==> config.mk <==
export PLATFORM = asap7
export DESIGN_NAME = wptr_full_level
export DESIGN_NICKNAME = d
export VERILOG_FILES = /design/src/rtl/fifo_ptr_pkg.sv /design/src/rtl/gray2bin_sync.sv /design/src/rtl/wptr_full_level.sv
export SDC_FILE = /design/constraint.sdc
export NUM_CORES = 1
export LEC_CHECK = 0
export BUFFER_PORTS_ARGS = -buffer_cell BUFx2_ASAP7_75t_R
export CAP_MARGIN = 40
export CELL_PAD_IN_SITES_DETAIL_PLACEMENT = 1
export CELL_PAD_IN_SITES_GLOBAL_PLACEMENT = 1
export CORE_MARGIN = 0.75
export CORE_UTILIZATION = 43
export CORNER = WC
export DETAILED_ROUTE_END_ITERATION = 12
export PLACE_DENSITY_LB_ADDON = 0.05
export SYNTH_ARGS = -nofsm -noshare
export SYNTH_HDL_FRONTEND = slang
export SYNTH_SLANG_ARGS = --single-unit
==> constraint.sdc <==
# times in ps, capacitances in fF
create_clock -name wclk -period 1037 [get_ports wclk]
set_clock_uncertainty 15 [all_clocks]
set_input_delay 259.25 -clock wclk [delete_from_list [all_inputs] [get_ports wclk]]
set_output_delay 259.25 -clock wclk [all_outputs]
set_load 5 [all_outputs]
==> src/rtl/fifo_ptr_pkg.sv <==
// ---------------------------------------------------------------------------
// fifo_ptr_pkg
//
// Shared helpers for the async FIFO pointer blocks (write side and read side).
//
// Contents:
//   depth(addrsize)  - number of FIFO entries for a given address width
//   ptrw(addrsize)   - pointer width (one extra wrap bit above the address)
//   bin2gray(b)      - binary -> reflected Gray code
//   gray2bin(g)      - reflected Gray code -> binary
//
// The conversion functions work on a fixed MAX_PTRW-bit vector. Callers
// zero-extend their narrower pointer in and size-cast the result back out;
// the zero upper bits do not disturb the conversion of the lower bits, so
// one function body serves every pointer width up to MAX_PTRW.
// ---------------------------------------------------------------------------
package fifo_ptr_pkg;

  localparam int MAX_PTRW = 32;

  typedef logic [MAX_PTRW-1:0] ptr_word_t;

  // Number of storage entries addressed by an ADDRSIZE-bit address.
  function automatic int depth(input int addrsize);
    return 1 << addrsize;
  endfunction

  // Pointer width: address bits plus the wrap bit that tells full from empty.
  function automatic int ptrw(input int addrsize);
    return addrsize + 1;
  endfunction

  function automatic ptr_word_t bin2gray(input ptr_word_t b);
    return (b >> 1) ^ b;
  endfunction

  // Each binary bit is the XOR of all Gray bits at and above its position.
  function automatic ptr_word_t gray2bin(input ptr_word_t g);
    ptr_word_t b;
    b[MAX_PTRW-1] = g[MAX_PTRW-1];
    for (int i = MAX_PTRW - 2; i >= 0; i--) begin
      b[i] = b[i+1] ^ g[i];
    end
    return b;
  endfunction

endpackage

==> src/rtl/gray2bin_sync.sv <==
// ---------------------------------------------------------------------------
// gray2bin_sync
//
// Brings a Gray-coded pointer from a foreign clock domain into the local one
// through a SYNC_STAGES-deep flop chain, then converts the synchronised value
// to binary. Shared by the write-side and read-side pointer blocks.
//
// Ports:
//   clk     in   local clock
//   rst     in   synchronous, active-high reset (clears the whole chain)
//   d_gray  in   WIDTH   Gray pointer from the other domain (asynchronous)
//   q_gray  out  WIDTH   synchronised Gray pointer (last chain stage)
//   q_bin   out  WIDTH   binary form of q_gray (combinational from q_gray)
//
// Only a Gray-coded source may pass through here: with at most one bit
// changing per source clock, a metastable capture resolves to either the old
// or the new pointer, never to an unrelated value.
// ---------------------------------------------------------------------------
module gray2bin_sync
  import fifo_ptr_pkg::*;
#(
  parameter int WIDTH       = 5,
  parameter int SYNC_STAGES = 2
) (
  input  logic             clk,
  input  logic             rst,
  input  logic [WIDTH-1:0] d_gray,
  output logic [WIDTH-1:0] q_gray,
  output logic [WIDTH-1:0] q_bin
);

  logic [WIDTH-1:0] sync_q [SYNC_STAGES];

  // NOTE: every chain stage is reset, even though it is written like an
  // array; after reset the consumer must see pointer 0, not a stale value
  // still rippling through the stages.
  always_ff @(posedge clk) begin
    if (rst) begin
      for (int i = 0; i < SYNC_STAGES; i++) begin
        sync_q[i] <= '0;
      end
    end else begin
      // NOTE: non-blocking assignments make every stage sample the previous
      // stage's old value, so the chain shifts by exactly one per edge.
      sync_q[0] <= d_gray;
      for (int i = 1; i < SYNC_STAGES; i++) begin
        sync_q[i] <= sync_q[i-1];
      end
    end
  end

  assign q_gray = sync_q[SYNC_STAGES-1];
  assign q_bin  = WIDTH'(gray2bin(ptr_word_t'(q_gray)));

endmodule

==> src/rtl/wptr_full_level.sv <==
// ---------------------------------------------------------------------------
// wptr_full_level
//
// Write-side pointer, full flag and fill-level generator for the async FIFO.
// Runs entirely in the wclk domain; the read pointer arrives in Gray code and
// is synchronised internally.
//
// Ports:
//   wclk          in   write clock
//   wrst          in   synchronous, active-high reset
//   winc          in   write request; accepted only while wfull=0
//   rptr_gray     in   ADDRSIZE+1  read pointer (Gray) from the read domain
//   af_thresh     in   ADDRSIZE+1  almost-full threshold in entries
//   ovf_clr       in   clear for the sticky overflow flag
//   waddr         out  ADDRSIZE    memory write address
//   wptr          out  ADDRSIZE+1  write pointer (Gray) to the read domain
//   wfull         out  FIFO full
//   walmost_full  out  registered fill level >= af_thresh
//   wlevel        out  ADDRSIZE+1  registered fill level, 0..DEPTH
//   wovf          out  sticky: a write was attempted while full
//
// All flags are computed from the next-state pointer and registered, so they
// change on the same edge that accepts the write. The synchronised read
// pointer lags the real one, so wlevel may over-estimate the fill level for
// SYNC_STAGES edges after a read, never under-estimate it.
// ---------------------------------------------------------------------------
module wptr_full_level
  import fifo_ptr_pkg::*;
#(
  parameter int ADDRSIZE    = 4,
  parameter int SYNC_STAGES = 2
) (
  input  logic                wclk,
  input  logic                wrst,
  input  logic                winc,
  input  logic [ADDRSIZE:0]   rptr_gray,
  input  logic [ADDRSIZE:0]   af_thresh,
  input  logic                ovf_clr,
  output logic [ADDRSIZE-1:0] waddr,
  output logic [ADDRSIZE:0]   wptr,
  output logic                wfull,
  output logic                walmost_full,
  output logic [ADDRSIZE:0]   wlevel,
  output logic                wovf
);

  localparam int PTRW = ptrw(ADDRSIZE);

  typedef logic [PTRW-1:0] ptr_t;

  ptr_t wbin;         // binary write pointer, including wrap bit
  ptr_t wq_rptr;      // read pointer (Gray) after synchronisation
  ptr_t rbin_sync;    // binary form of wq_rptr
  ptr_t wbinnext;
  ptr_t wgraynext;
  ptr_t levelnext;
  ptr_t full_gray;    // Gray value wptr would hold if exactly DEPTH ahead
  logic wfullnext;
  logic walmost_fullnext;
  logic wovfnext;

  gray2bin_sync #(
    .WIDTH       (PTRW),
    .SYNC_STAGES (SYNC_STAGES)
  ) u_rptr_sync (
    .clk    (wclk),
    .rst    (wrst),
    .d_gray (rptr_gray),
    .q_gray (wq_rptr),
    .q_bin  (rbin_sync)
  );

  // NOTE: every signal driven here gets a value on every path (defaults
  // first), so the block stays purely combinational and infers no latches.
  always_comb begin
    wbinnext         = wbin;
    wgraynext        = '0;
    levelnext        = '0;
    full_gray        = '0;
    wfullnext        = 1'b0;
    walmost_fullnext = 1'b0;
    wovfnext         = wovf;

    if (winc && !wfull) begin
      wbinnext = wbin + ptr_t'(1);
    end
    wgraynext = ptr_t'(bin2gray(ptr_word_t'(wbinnext)));

    // Modulo subtraction: the wrap bit makes the difference come out right
    // even when the write pointer has wrapped and the read pointer has not.
    levelnext = wbinnext - rbin_sync;

    // In Gray code, "DEPTH entries ahead" means the top two bits inverted and
    // the rest equal; comparing Gray values avoids a second subtractor on the
    // critical full path.
    full_gray = {~wq_rptr[PTRW-1:PTRW-2], wq_rptr[PTRW-3:0]};
    wfullnext = (wgraynext == full_gray);

    walmost_fullnext = (levelnext >= af_thresh);

    // Set takes priority so an overflow in the same cycle as a clear is kept.
    if (winc && wfull) begin
      wovfnext = 1'b1;
    end else if (ovf_clr) begin
      wovfnext = 1'b0;
    end
  end

  always_ff @(posedge wclk) begin
    if (wrst) begin
      wbin         <= '0;
      wptr         <= '0;
      wlevel       <= '0;
      wfull        <= 1'b0;
      walmost_full <= 1'b0;
      wovf         <= 1'b0;
    end else begin
      wbin         <= wbinnext;
      wptr         <= wgraynext;
      wlevel       <= levelnext;
      wfull        <= wfullnext;
      walmost_full <= walmost_fullnext;
      wovf         <= wovfnext;
    end
  end

  // Memory writes use the address present before the accepting edge.
  assign waddr = wbin[ADDRSIZE-1:0];

endmodule
==> summary.md, run 1 <==
| Metric | Value |
|---|---|
| Status | `completed` |
| Layout Cells excl Fill | `233` |
| # Post-CTS Setup Buffers | `0` |
| Peak Freq | `1200 MHz` |
| Post-route ant nets | `0` |
| Register area share after synthesis | `0.387` |
| Synth Net Count | `171` |
| Gp weighted congestion | `0.493` |
| Rel. slew slack | `0.530` |
| Hold Buf Count CTS | `0` |
| Clk buf depth | `2` |
| Fin crit share | `0.805` |
| Tightest Hold Check Type | `reg2reg` |
| Via count | `1256` |
| Number of global-route vias before repair | `1339` |
| Site row count | `25` |
| CP top delay family | `simple AND/OR/NAND/NOR gates` |
| Largest net degree at the start of global routing | `16` |
| Avg Inst Size Synth | `0.131 µm²` |
| Net Sw Power | `18.8 µW` |
| Top cells by count, synth | `DFFHQNx1 (27), INVx1 (27), NOR2x1 (19), XNOR2x2 (17), AND2x2 (12)` |
| Minimum hold slack | `46.6 ps` |
| M3 wire len | `163 µm` |
| First-pass GRT wire length | `549 µm` |
| DP Cell Count | `229` |
| Dpl hpwl | `275 µm` |
| Post-synth top area share | `0.387` |
| Register bit total from synthesis | `27` |
| Pre-CTS WS | `115 ps` |
| WL per Instance | `1.42 µm` |
| Routed M4 length | `17 µm` |
| Worst-Skew Late Latency | `78 ps` |
| Pleak | `0.275 µW` |
| CP Launch Type | `primary input` |
| IO Port Bufs | `30` |
| Clock share of power | `0.204` |
| Setup WS post-layout | `202 ps` |
| Crit path arrival time | `877 ps` |
| M2 WL | `133 µm` |
| Sequential cell area | `7.87 µm²` |
| Comb power frac | `0.345` |
| Die X | `8.38 µm` |
| Fraction of layout cells with a size suffix above 1 | `0.443` |
| Area after DPL | `23.4 µm²` |
| GR Util All Layers | `0.0640` |
| Setup CP Type | `in2reg` |
| Core Area | `46.3 µm²` |
| Worst Tran Pin Value | `150 ps` |
| Design area | `23.8 µm²` |
| CTS Sinks | `27` |
| Worst Path Max Fanout | `11` |
| Area growth syn-to-layout | `17.1%` |
| Top cell type by total area after synthesis | `DFFHQNx1` |
| CP Buf/Inv Count | `2` |
| Initial Utilization | `0.439` |
| IO Count | `31` |
| DRT Wirelength | `331 µm` |
| Ant. Diodes | `0` |
| Fin. Hold Viols | `0` |
| CP Capture Type | `flip-flop` |
| Synth unique cells | `29` |
| Filler instances | `334` |
| Power Dens Cells | `2610 nW/µm²` |
| Sw Share | `0.303` |
| CTS Buf Count | `3` |
| Crit path required time | `1079 ps` |
| CTS tree | `built` |
| Worst VDD drop | `0.000456 V` |
| First-pass DRT Iterations | `3` |
| Fraction of registers with async set/reset | `0` |
| Minimum clock period | `835 ps` |
| Syn. warnings | `1` |
| Initial drt markers | `23` |
| Max stage delay on crit path | `111 ps` |
| Crit path cell chain | `BUFx2, NAND2x1, XNOR2x2, NAND2x1, FAx1, INVx1, FAx1, OR2x2, OA211x2, AOI21x1, OR2x4, OA211x2` |
| Die Ht | `8.38 µm` |
| Root buffer cell | `BUFx2` |
| Grt total ovfl | `0` |
| Vias per cell | `5.39` |
| Multi-input logic area | `10.6 µm²` |
| Synth Flop Type | `DFFHQNx1` |
| Final setup vio count | `0` |
| Flop pwr share | `0.450` |
| P_int | `43.0 µW` |
| Reg clk slew, reported paths | `71 ps` |
| Drc violations | `0` |
| Gates resized, CTS repair | `0` |
| Cells after Synth | `155` |
| Layout Nets | `200` |
| Fin. max-slew vios | `0` |
| Htree depth | `1` |
| RSZ-0062 raised after global routing | `no` |
| DIE AREA | `70.1 µm²` |
| Synth top area cells | `DFFHQNx1 (39%), XNOR2x2 (13%), NOR2x1 (8.2%), INVx1 (5.8%), AND2x2 (5.2%)` |
| Mapped cell area | `20.3 µm²` |
| Max cap viols | `0` |
| Setup TNS | `0 ps` |
| Slowest cell on the critical path | `FAx1` |
==> cells by family after synthesis <==
logic type | Yosys count | synth area share
fa+ha+maj | 2 | 0.0201
compound gates | 13 | 0.0746
flops | 27 | 0.387
simple gates | 58 | 0.263
buf+inv | 34 | 0.0897
xor+xnor | 21 | 0.166
==> metrics by stage <==
| step | utilization | power [µW] |
|---|---|---|
| finish | 0.514 | 62.1 |
| floorplan | - | 47.4 |
| detailed placement | 0.505 | 50.6 |
| CTS | 0.514 | 62.8 |
| global placement | 0.505 | 50.3 |
| global route | 0.514 | 64.4 |
==> worst reg2reg max path, delay by kind of cell, from the launching register on <==
kind / cells / stage delay, ps
buffers and inverters: 1 / 37
adder cells (fa/ha/maj): 2 / 163
AND/OR/NAND/NOR: 3 / 114
flip-flops: 1 / 102
AO/OA/AOI/OAI: 3 / 117
XOR/XNOR: 3 / 200
==> routing by layer <==
layer	vias to the layer above	part of all wire	track usage
M4	18	0.051	0.0200
M2	658	0.40	0.126
M6	0	0	0
M5	0	0.048	0.0293
M3	48	0.49	0.134
M7	-	0	0
M1	532	-	-
==> power by group through the flow <==
stage                     logic, µW  registers [µW]  clock network, µW
after floorplan                18.6            28.9                  0
after global placement         21.4            29.0                  0
after detailed placement       21.6            29.0                  0
after CTS                      21.7            28.0               13.1
after global routing           22.5            28.1               13.8
final                          21.5            28.0               12.7
==> worst paths after layout <==
| check | start | end | slack [ps] | cells past startpoint |
|---|---|---|---|---|
| max | winc | walmost_full$_SDFF_PP0_ | 202 | 12 |
| min | u_rptr_sync.sync_q[0][1]$_SDFF_PP0_ | u_rptr_sync.sync_q[0][6]$_SDFF_PP0_ | 47 | 1 |
| max reg2reg | u_rptr_sync.sync_q[0][9]$_SDFF_PP0_ | walmost_full$_SDFF_PP0_ | 276 | 12 |
| min reg2reg | u_rptr_sync.sync_q[0][1]$_SDFF_PP0_ | u_rptr_sync.sync_q[0][6]$_SDFF_PP0_ | 47 | 1 |
==> placed cells by master, fill, tap and decap left out, types with 3 or more instances in the layout <==
cell type / synthesis / layout
OR3x1: 5 / 5
INVx1: 27 / 27
OA21x2: 3 / 3
OA211x2: 4 / 4
AND4x1: 6 / 6
NAND2x1: 4 / 4
OR2x2: 4 / 4
AND2x2: 12 / 12
XOR2x2: 4 / 4
NOR2x1: 19 / 19
BUFx2: 2 / 33
XNOR2x2: 17 / 17
DFFHQNx1: 27 / 27
==> registers in the layout, summed over array words and instances (netlist names) <==
register            flops
u_rptr_sync.sync_q     10
walmost_full            1
wbin                    4
wfull                   1
wlevel                  5
wovf                    1
wptr                    5
==> layout make-up <==
type | count | share of cell area
Tap cell | 50 | 0.0612
Timing Repair Buffer | 30 | 0.0919
Clock buffer | 4 | 0.0178
Multi-Input combinational cell | 94 | 0.446
Sequential cell | 27 | 0.331
Inverter | 28 | 0.0521
No activity file was read; power rests on OpenSTA's default activity.
==> run 2, diff against run 1 <==
- clock period: 1037 -> 830 ps (I/O delays scaled with it)
==> summary.md, run 2 (same netlist as run 1, synthesis figures left out) <==
| Metric | Value |
|---|---|
| Status | `completed` |
| Biggest register | `u_rptr_sync.sync_q` |
| Hold Buf Count CTS | `0` |
| Peak Freq | `1390 MHz` |
| CP Capture Type | `flip-flop` |
| Pleak | `0.277 µW` |
| Initial drt markers | `47` |
| GR Layer Usage M2 | `0.123` |
| Fin. Hold Viols | `0` |
| Worst Path Max Fanout | `6` |
| IO Port Bufs | `30` |
| Max cap viols | `0` |
| Hold Path Cell Cnt | `1` |
| Number of global-route vias before repair | `1380` |
| Crit path arrival time | `771 ps` |
| CP top delay family | `XOR/XNOR gates` |
| Worst VDD drop | `0.000712 V` |
| Vias per cell | `5.37` |
| R2R depth | `12` |
| M3 Resource Use GR | `0.144` |
| CP Buf/Inv Count | `1` |
| Fin crit share | `0.869` |
| Setup TNS | `0 ps` |
| Crit path cell chain | `XOR2x2, XNOR2x2, XNOR2x2, NAND2x1, FAx1, INVx1, FAx1, OR2x2, OA211x2, AOI21x1, OR2x4, OA211x2` |
| DRT Wirelength | `333 µm` |
| Slowest cell on the critical path | `DFFHQNx1` |
| Via count | `1262` |
| Layout Nets | `202` |
| Fraction of layout cells with a size suffix above 1 | `0.449` |
| Root buffer cell | `BUFx2` |
| Biggest registers after layout | `u_rptr_sync.sync_q x10, wlevel x5, wptr x5` |
| Commonest non-fill, non-tap cell in the layout | `BUFx2` |
| GR Util All Layers | `0.0652` |
| Gp weighted congestion | `0.491` |
| Fin. max-slew vios | `0` |
| Crit path required time | `880 ps` |
| Area growth syn-to-layout | `17.9%` |
| Tightest Hold Check Type | `reg2reg` |
| Minimum clock period | `721 ps` |
| Largest net degree at the start of global routing | `16` |
| RR Startpoint | `u_rptr_sync.sync_q[0][9]$_SDFF_PP0_` |
| IO Count | `31` |
| Pre-CTS WS | `38.7 ps` |
| CP Launch Type | `flip-flop` |
| Power, Total | `78.3 µW` |
| Post-route ant nets | `0` |
| Initial Utilization | `0.439` |
| CTS Sinks | `27` |
| Site row count | `25` |
| Power Dens Cells | `3270 nW/µm²` |
| Htree depth | `1` |
| First-pass DRT Iterations | `2` |
| Max FFs per register | `10` |
| WL per Instance | `1.42 µm` |
| Setup CP Type | `reg2reg` |
| Die X | `8.38 µm` |
| Clk buf depth | `2` |
| Grt M4 use | `0.0206` |
| Hold endpoint | `u_rptr_sync.sync_q[0][7]$_SDFF_PP0_` |
| Grt total ovfl | `0` |
| Max stage delay on crit path | `103 ps` |
| CTS Buf Count | `3` |
| Core Area | `46.3 µm²` |
| First-pass GRT wire length | `564 µm` |
| Grt peak-use layer | `M3` |
| Commonest non-fill, non-tap cells in the layout | `BUFx2 (35), INVx1 (27), DFFHQNx1 (27)` |
| Reg clk slew, reported paths | `71 ps` |
| Post-route core utilization | `0.517` |
| DIE AREA | `70.1 µm²` |
| Gates resized, CTS repair | `0` |
| Setup WS post-layout | `109 ps` |
| Hold_sp | `u_rptr_sync.sync_q[0][2]$_SDFF_PP0_` |
| Drc violations | `0` |
| RSZ-0062 raised after global routing | `no` |
| Ant. Diodes | `0` |
| # Post-CTS Setup Buffers | `0` |
| Dpl hpwl | `274 µm` |
| Rel. slew slack | `0.572` |
| Die Ht | `8.38 µm` |
| Final setup vio count | `0` |
| Flop-to-flop setup slack | `109 ps` |
| CTS tree | `built` |
| RR Endpoint | `walmost_full$_SDFF_PP0_` |
| Worst Tran Pin Value | `137 ps` |
| Worst-Skew Late Latency | `78 ps` |
## run 2: changes by cell type in the layout (fill, tap and decap cells not counted)
cell and delta:
BUFx2 +2
## run 2: layout make-up
type | instances | area, µm²
multi-input cells | 94 | 10.6
clock buffers | 4 | 0.423
inverters | 28 | 1.24
fillers | 339 | 22.3
flip-flops and latches | 27 | 7.87
repair buffers | 32 | 2.33
well taps | 50 | 1.46
## run 2: metrics by stage
step                hold WS [ps]  std cells  instance area (µm²)
floorplan                   56.7        155                 20.3
global placement            56.9        231                 23.5
detailed placement          58.1        231                 23.5
CTS                         56.4        235                 24.0
global route                58.9        235                 24.0
finish                      55.6        235                 24.0
## run 2: routing by layer
layer / vias to the layer above / wire (µm)
M1: 536 / -
M2: 661 / 128
M3: 46 / 167
M4: 19 / 21
M5: 0 / 16
M6: 0 / 0
M7: - / 0
## run 2: worst max-delay path by stage
stage / start / to / slack (ps) / depth (start not counted)
6_report: u_rptr_sync.sync_q[0][9]$_SDFF_PP0_ / walmost_full$_SDFF_PP0_ / 109 / 12
5_1_grt: u_rptr_sync.sync_q[0][9]$_SDFF_PP0_ / walmost_full$_SDFF_PP0_ / 83 / 12
4_1_cts: u_rptr_sync.sync_q[0][9]$_SDFF_PP0_ / walmost_full$_SDFF_PP0_ / 108 / 13
3_5_place_dp: winc / walmost_full$_SDFF_PP0_ / 39 / 12
3_3_place_gp: winc / walmost_full$_SDFF_PP0_ / 50 / 12
2_1_floorplan: winc / walmost_full$_SDFF_PP0_ / 30 / 13
## run 2: power by group
group | switching, µW | internal [µW]
Combinational | 13.5 | 13.6
Clock | 9.11 | 6.92
Sequential | 1.17 | 33.7
==> run 3, diff against run 2 <==
- CORE_UTILIZATION: 43 -> 44
- SYNTH_HIERARCHICAL: unset -> 1
- SYNTH_MINIMUM_KEEP_SIZE: unset -> 0
==> summary.md, run 3 <==
| Metric | Value |
|---|---|
| Status | `completed` |
| Root buffer cell | `BUFx2` |
| Grt peak-use layer | `M3` |
| Biggest registers after layout | `u_rptr_sync/sync_q x10, wlevel x5, wptr x5` |
| CTS Sinks | `27` |
| Gp weighted congestion | `0.510` |
| CTS Buf Count | `3` |
| Register bit total from synthesis | `27` |
| Peak Freq | `1420 MHz` |
| CP Capture Type | `flip-flop` |
| CP Buf/Inv Count | `0` |
| M3 Resource Use GR | `0.145` |
| First-pass DRT Iterations | `3` |
| Top cells by count, synth | `INVx1 (32), DFFHQNx1 (27), NOR2x1 (16), AND2x2 (15), XNOR2x2 (11)` |
| Synth Flop Type | `DFFHQNx1` |
| Crit path cell chain | `XOR2x2, XNOR2x1, XNOR2x1, AND2x2, FAx1, FAx1, XNOR2x2, XNOR2x2, XNOR2x2, AO22x1, OAI22x1, AO21x2` |
| Dpl hpwl | `305 µm` |
| Fraction of layout cells with a size suffix above 1 | `0.442` |
| Layout Cells excl Fill | `247` |
| Pre-CTS WS | `43.2 ps` |
| Grt total ovfl | `0` |
| Via count | `1406` |
| Die Ht | `8.58 µm` |
| # Post-CTS Setup Buffers | `0` |
| Syn. warnings | `33` |
| Fraction of registers with async set/reset | `0` |
| Drc violations | `0` |
| Setup TNS | `0 ps` |
| Worst Path Max Fanout | `7` |
| M3 wire len | `198 µm` |
| Synth unique cells | `32` |
| CP most frequent cell | `XNOR2x2` |
| Crit path arrival time | `753 ps` |
| Final setup vio count | `0` |
| Fin crit share | `0.846` |
| Hold Buf Count CTS | `0` |
| Routed M4 length | `24 µm` |
| Initial Utilization | `0.465` |
| M2 WL | `142 µm` |
| Layout Nets | `214` |
| Max cap viols | `0` |
| CP top delay family | `XOR/XNOR gates` |
| Gates resized, CTS repair | `0` |
| Count leader, synth | `INVx1` |
| Setup WS post-layout | `128 ps` |
| Slowest cell on the critical path | `DFFHQNx1` |
| DRT Wirelength | `376 µm` |
| IO Port Bufs | `30` |
| Biggest register | `u_rptr_sync/sync_q` |
| Commonest non-fill, non-tap cells in the layout | `BUFx2 (35), INVx1 (32), DFFHQNx1 (27)` |
| Mapped cell area | `22.0 µm²` |
| Number of global-route vias before repair | `1471` |
| Fin. Hold Viols | `0` |
| Post-route ant nets | `0` |
| Die X | `8.58 µm` |
| Initial drt markers | `35` |
| Pleak | `0.289 µW` |
| First-pass GRT wire length | `626 µm` |
| CP Launch Type | `flip-flop` |
| WL per Instance | `1.52 µm` |
| Worst VDD drop | `0.000690 V` |
| RSZ-0062 raised after global routing | `no` |
| Synth top area cells | `DFFHQNx1 (36%), XNOR2x2 (8.0%), INVx1 (6.3%), NOR2x1 (6.3%), AND2x2 (6.0%)` |
| Setup CP Type | `reg2reg` |
| GR Layer Usage M2 | `0.126` |
| Clk buf depth | `2` |
| Power Dens Cells | `2970 nW/µm²` |
| Htree depth | `1` |
| Max stage delay on crit path | `100 ps` |
| Post-synth top area share | `0.357` |
| Grt M4 use | `0.0220` |
| CTS tree | `built` |
| Avg Inst Size Synth | `0.128 µm²` |
| IO Count | `31` |
| Cells after Synth | `172` |
| Top cell type by total area after synthesis | `DFFHQNx1` |
| GR Util All Layers | `0.0656` |
| Worst-Skew Late Latency | `77 ps` |
| Site row count | `25` |
| Synth Net Count | `188` |
| Core Area | `47.4 µm²` |
| Fin. max-slew vios | `0` |
| Largest net degree at the start of global routing | `17` |
| Worst Tran Pin Value | `130 ps` |
| Power, Total | `74.8 µW` |
| Reg clk slew, reported paths | `72 ps` |
| Area growth syn-to-layout | `14.4%` |
| Vias per cell | `5.69` |
| Register area share after synthesis | `0.357` |
| Rel. slew slack | `0.593` |
| Ant. Diodes | `0` |
| Tightest Hold Check Type | `reg2reg` |
| Crit path required time | `881 ps` |
| Max FFs per register | `10` |
| DIE AREA | `73.6 µm²` |
| DP Cell Count | `243` |
| Flop-to-flop setup slack | `128 ps` |
| Minimum clock period | `702 ps` |
| Commonest non-fill, non-tap cell in the layout | `BUFx2` |
## run 3: cell types whose count changed in the layout (fill, tap and decap cells not counted), moves of 2 or more
cell / previous run / this run
AO21x1: 0 / 5
XNOR2x1: 0 / 3
NOR2x1: 19 / 16
OA31x2: 0 / 3
INVx1: 27 / 32
AND2x2: 12 / 15
AND4x1: 6 / 2
XNOR2x2: 17 / 11
NAND2x1: 4 / 1
AND3x1: 2 / 7
AO22x1: 1 / 3
OAI21x1: 2 / 0
## run 3: path summary, 6_finish.rpt
kind,end,depth (start not counted),from
setup / recovery,walmost_full$_SDFF_PP0_,12,u_rptr_sync/sync_q[0][8]$_SDFF_PP0_
hold / removal,u_rptr_sync/sync_q[0][7]$_SDFF_PP0_,1,u_rptr_sync/sync_q[0][2]$_SDFF_PP0_
setup reg to reg,walmost_full$_SDFF_PP0_,12,u_rptr_sync/sync_q[0][8]$_SDFF_PP0_
hold reg to reg,u_rptr_sync/sync_q[0][7]$_SDFF_PP0_,1,u_rptr_sync/sync_q[0][2]$_SDFF_PP0_
## run 3: where the power goes
part | internal (µW) | switching (µW) | leakage [µW] | total (µW)
logic | 12.9 | 13.8 | 0.211 | 26.9
registers | 33.7 | 1.12 | 0.0741 | 34.9
clock network | 3.85 | 9.09 | 0.00377 | 12.9
## run 3: area by class of cell
type                            count  area [µm²]
Timing Repair Buffer               31        2.26
Tap cell                           50        1.46
Fill cell                         359        22.2
Multi-Input combinational cell    102        11.9
Sequential cell                    27        7.87
Clock buffer                        4       0.292
Inverter                           33        1.46
## run 3: worst reg2reg max path: stages, from the launching register on
cell	delay (ps)
DFFHQNx1	100
XOR2x2	77
XNOR2x1	51
XNOR2x1	49
AND2x2	37
FAx1	41
FAx1	54
XNOR2x2	65
XNOR2x2	44
XNOR2x2	59
AO22x1	45
OAI22x1	22
AO21x2	32
## run 3: per-layer routing
layer  share of wire  up-vias
M7                 0        -
M6                 0        0
M5             0.029        0
M4             0.064       18
M3              0.53       54
M2              0.38      753
M1                 -      581
## run 3: logic make-up after synthesis
group           after synthesis  synth area share
compound gates               26             0.155
xor+xnor                     19             0.140
fa+ha+maj                     2            0.0185
buf+inv                      43             0.104
flops                        27             0.357
simple gates                 55             0.224
## run 3: stage by stage
step           instance area [µm²]   util  hold slack, ps
6_report                      25.2  0.532            52.2
2_1_floorplan                 22.0      -            56.2
3_5_place_dp                  24.9  0.526            58.7
4_1_cts                       25.2  0.532            50.1
5_1_grt                       25.2  0.532            52.8
3_3_place_gp                  24.9  0.526            57.3
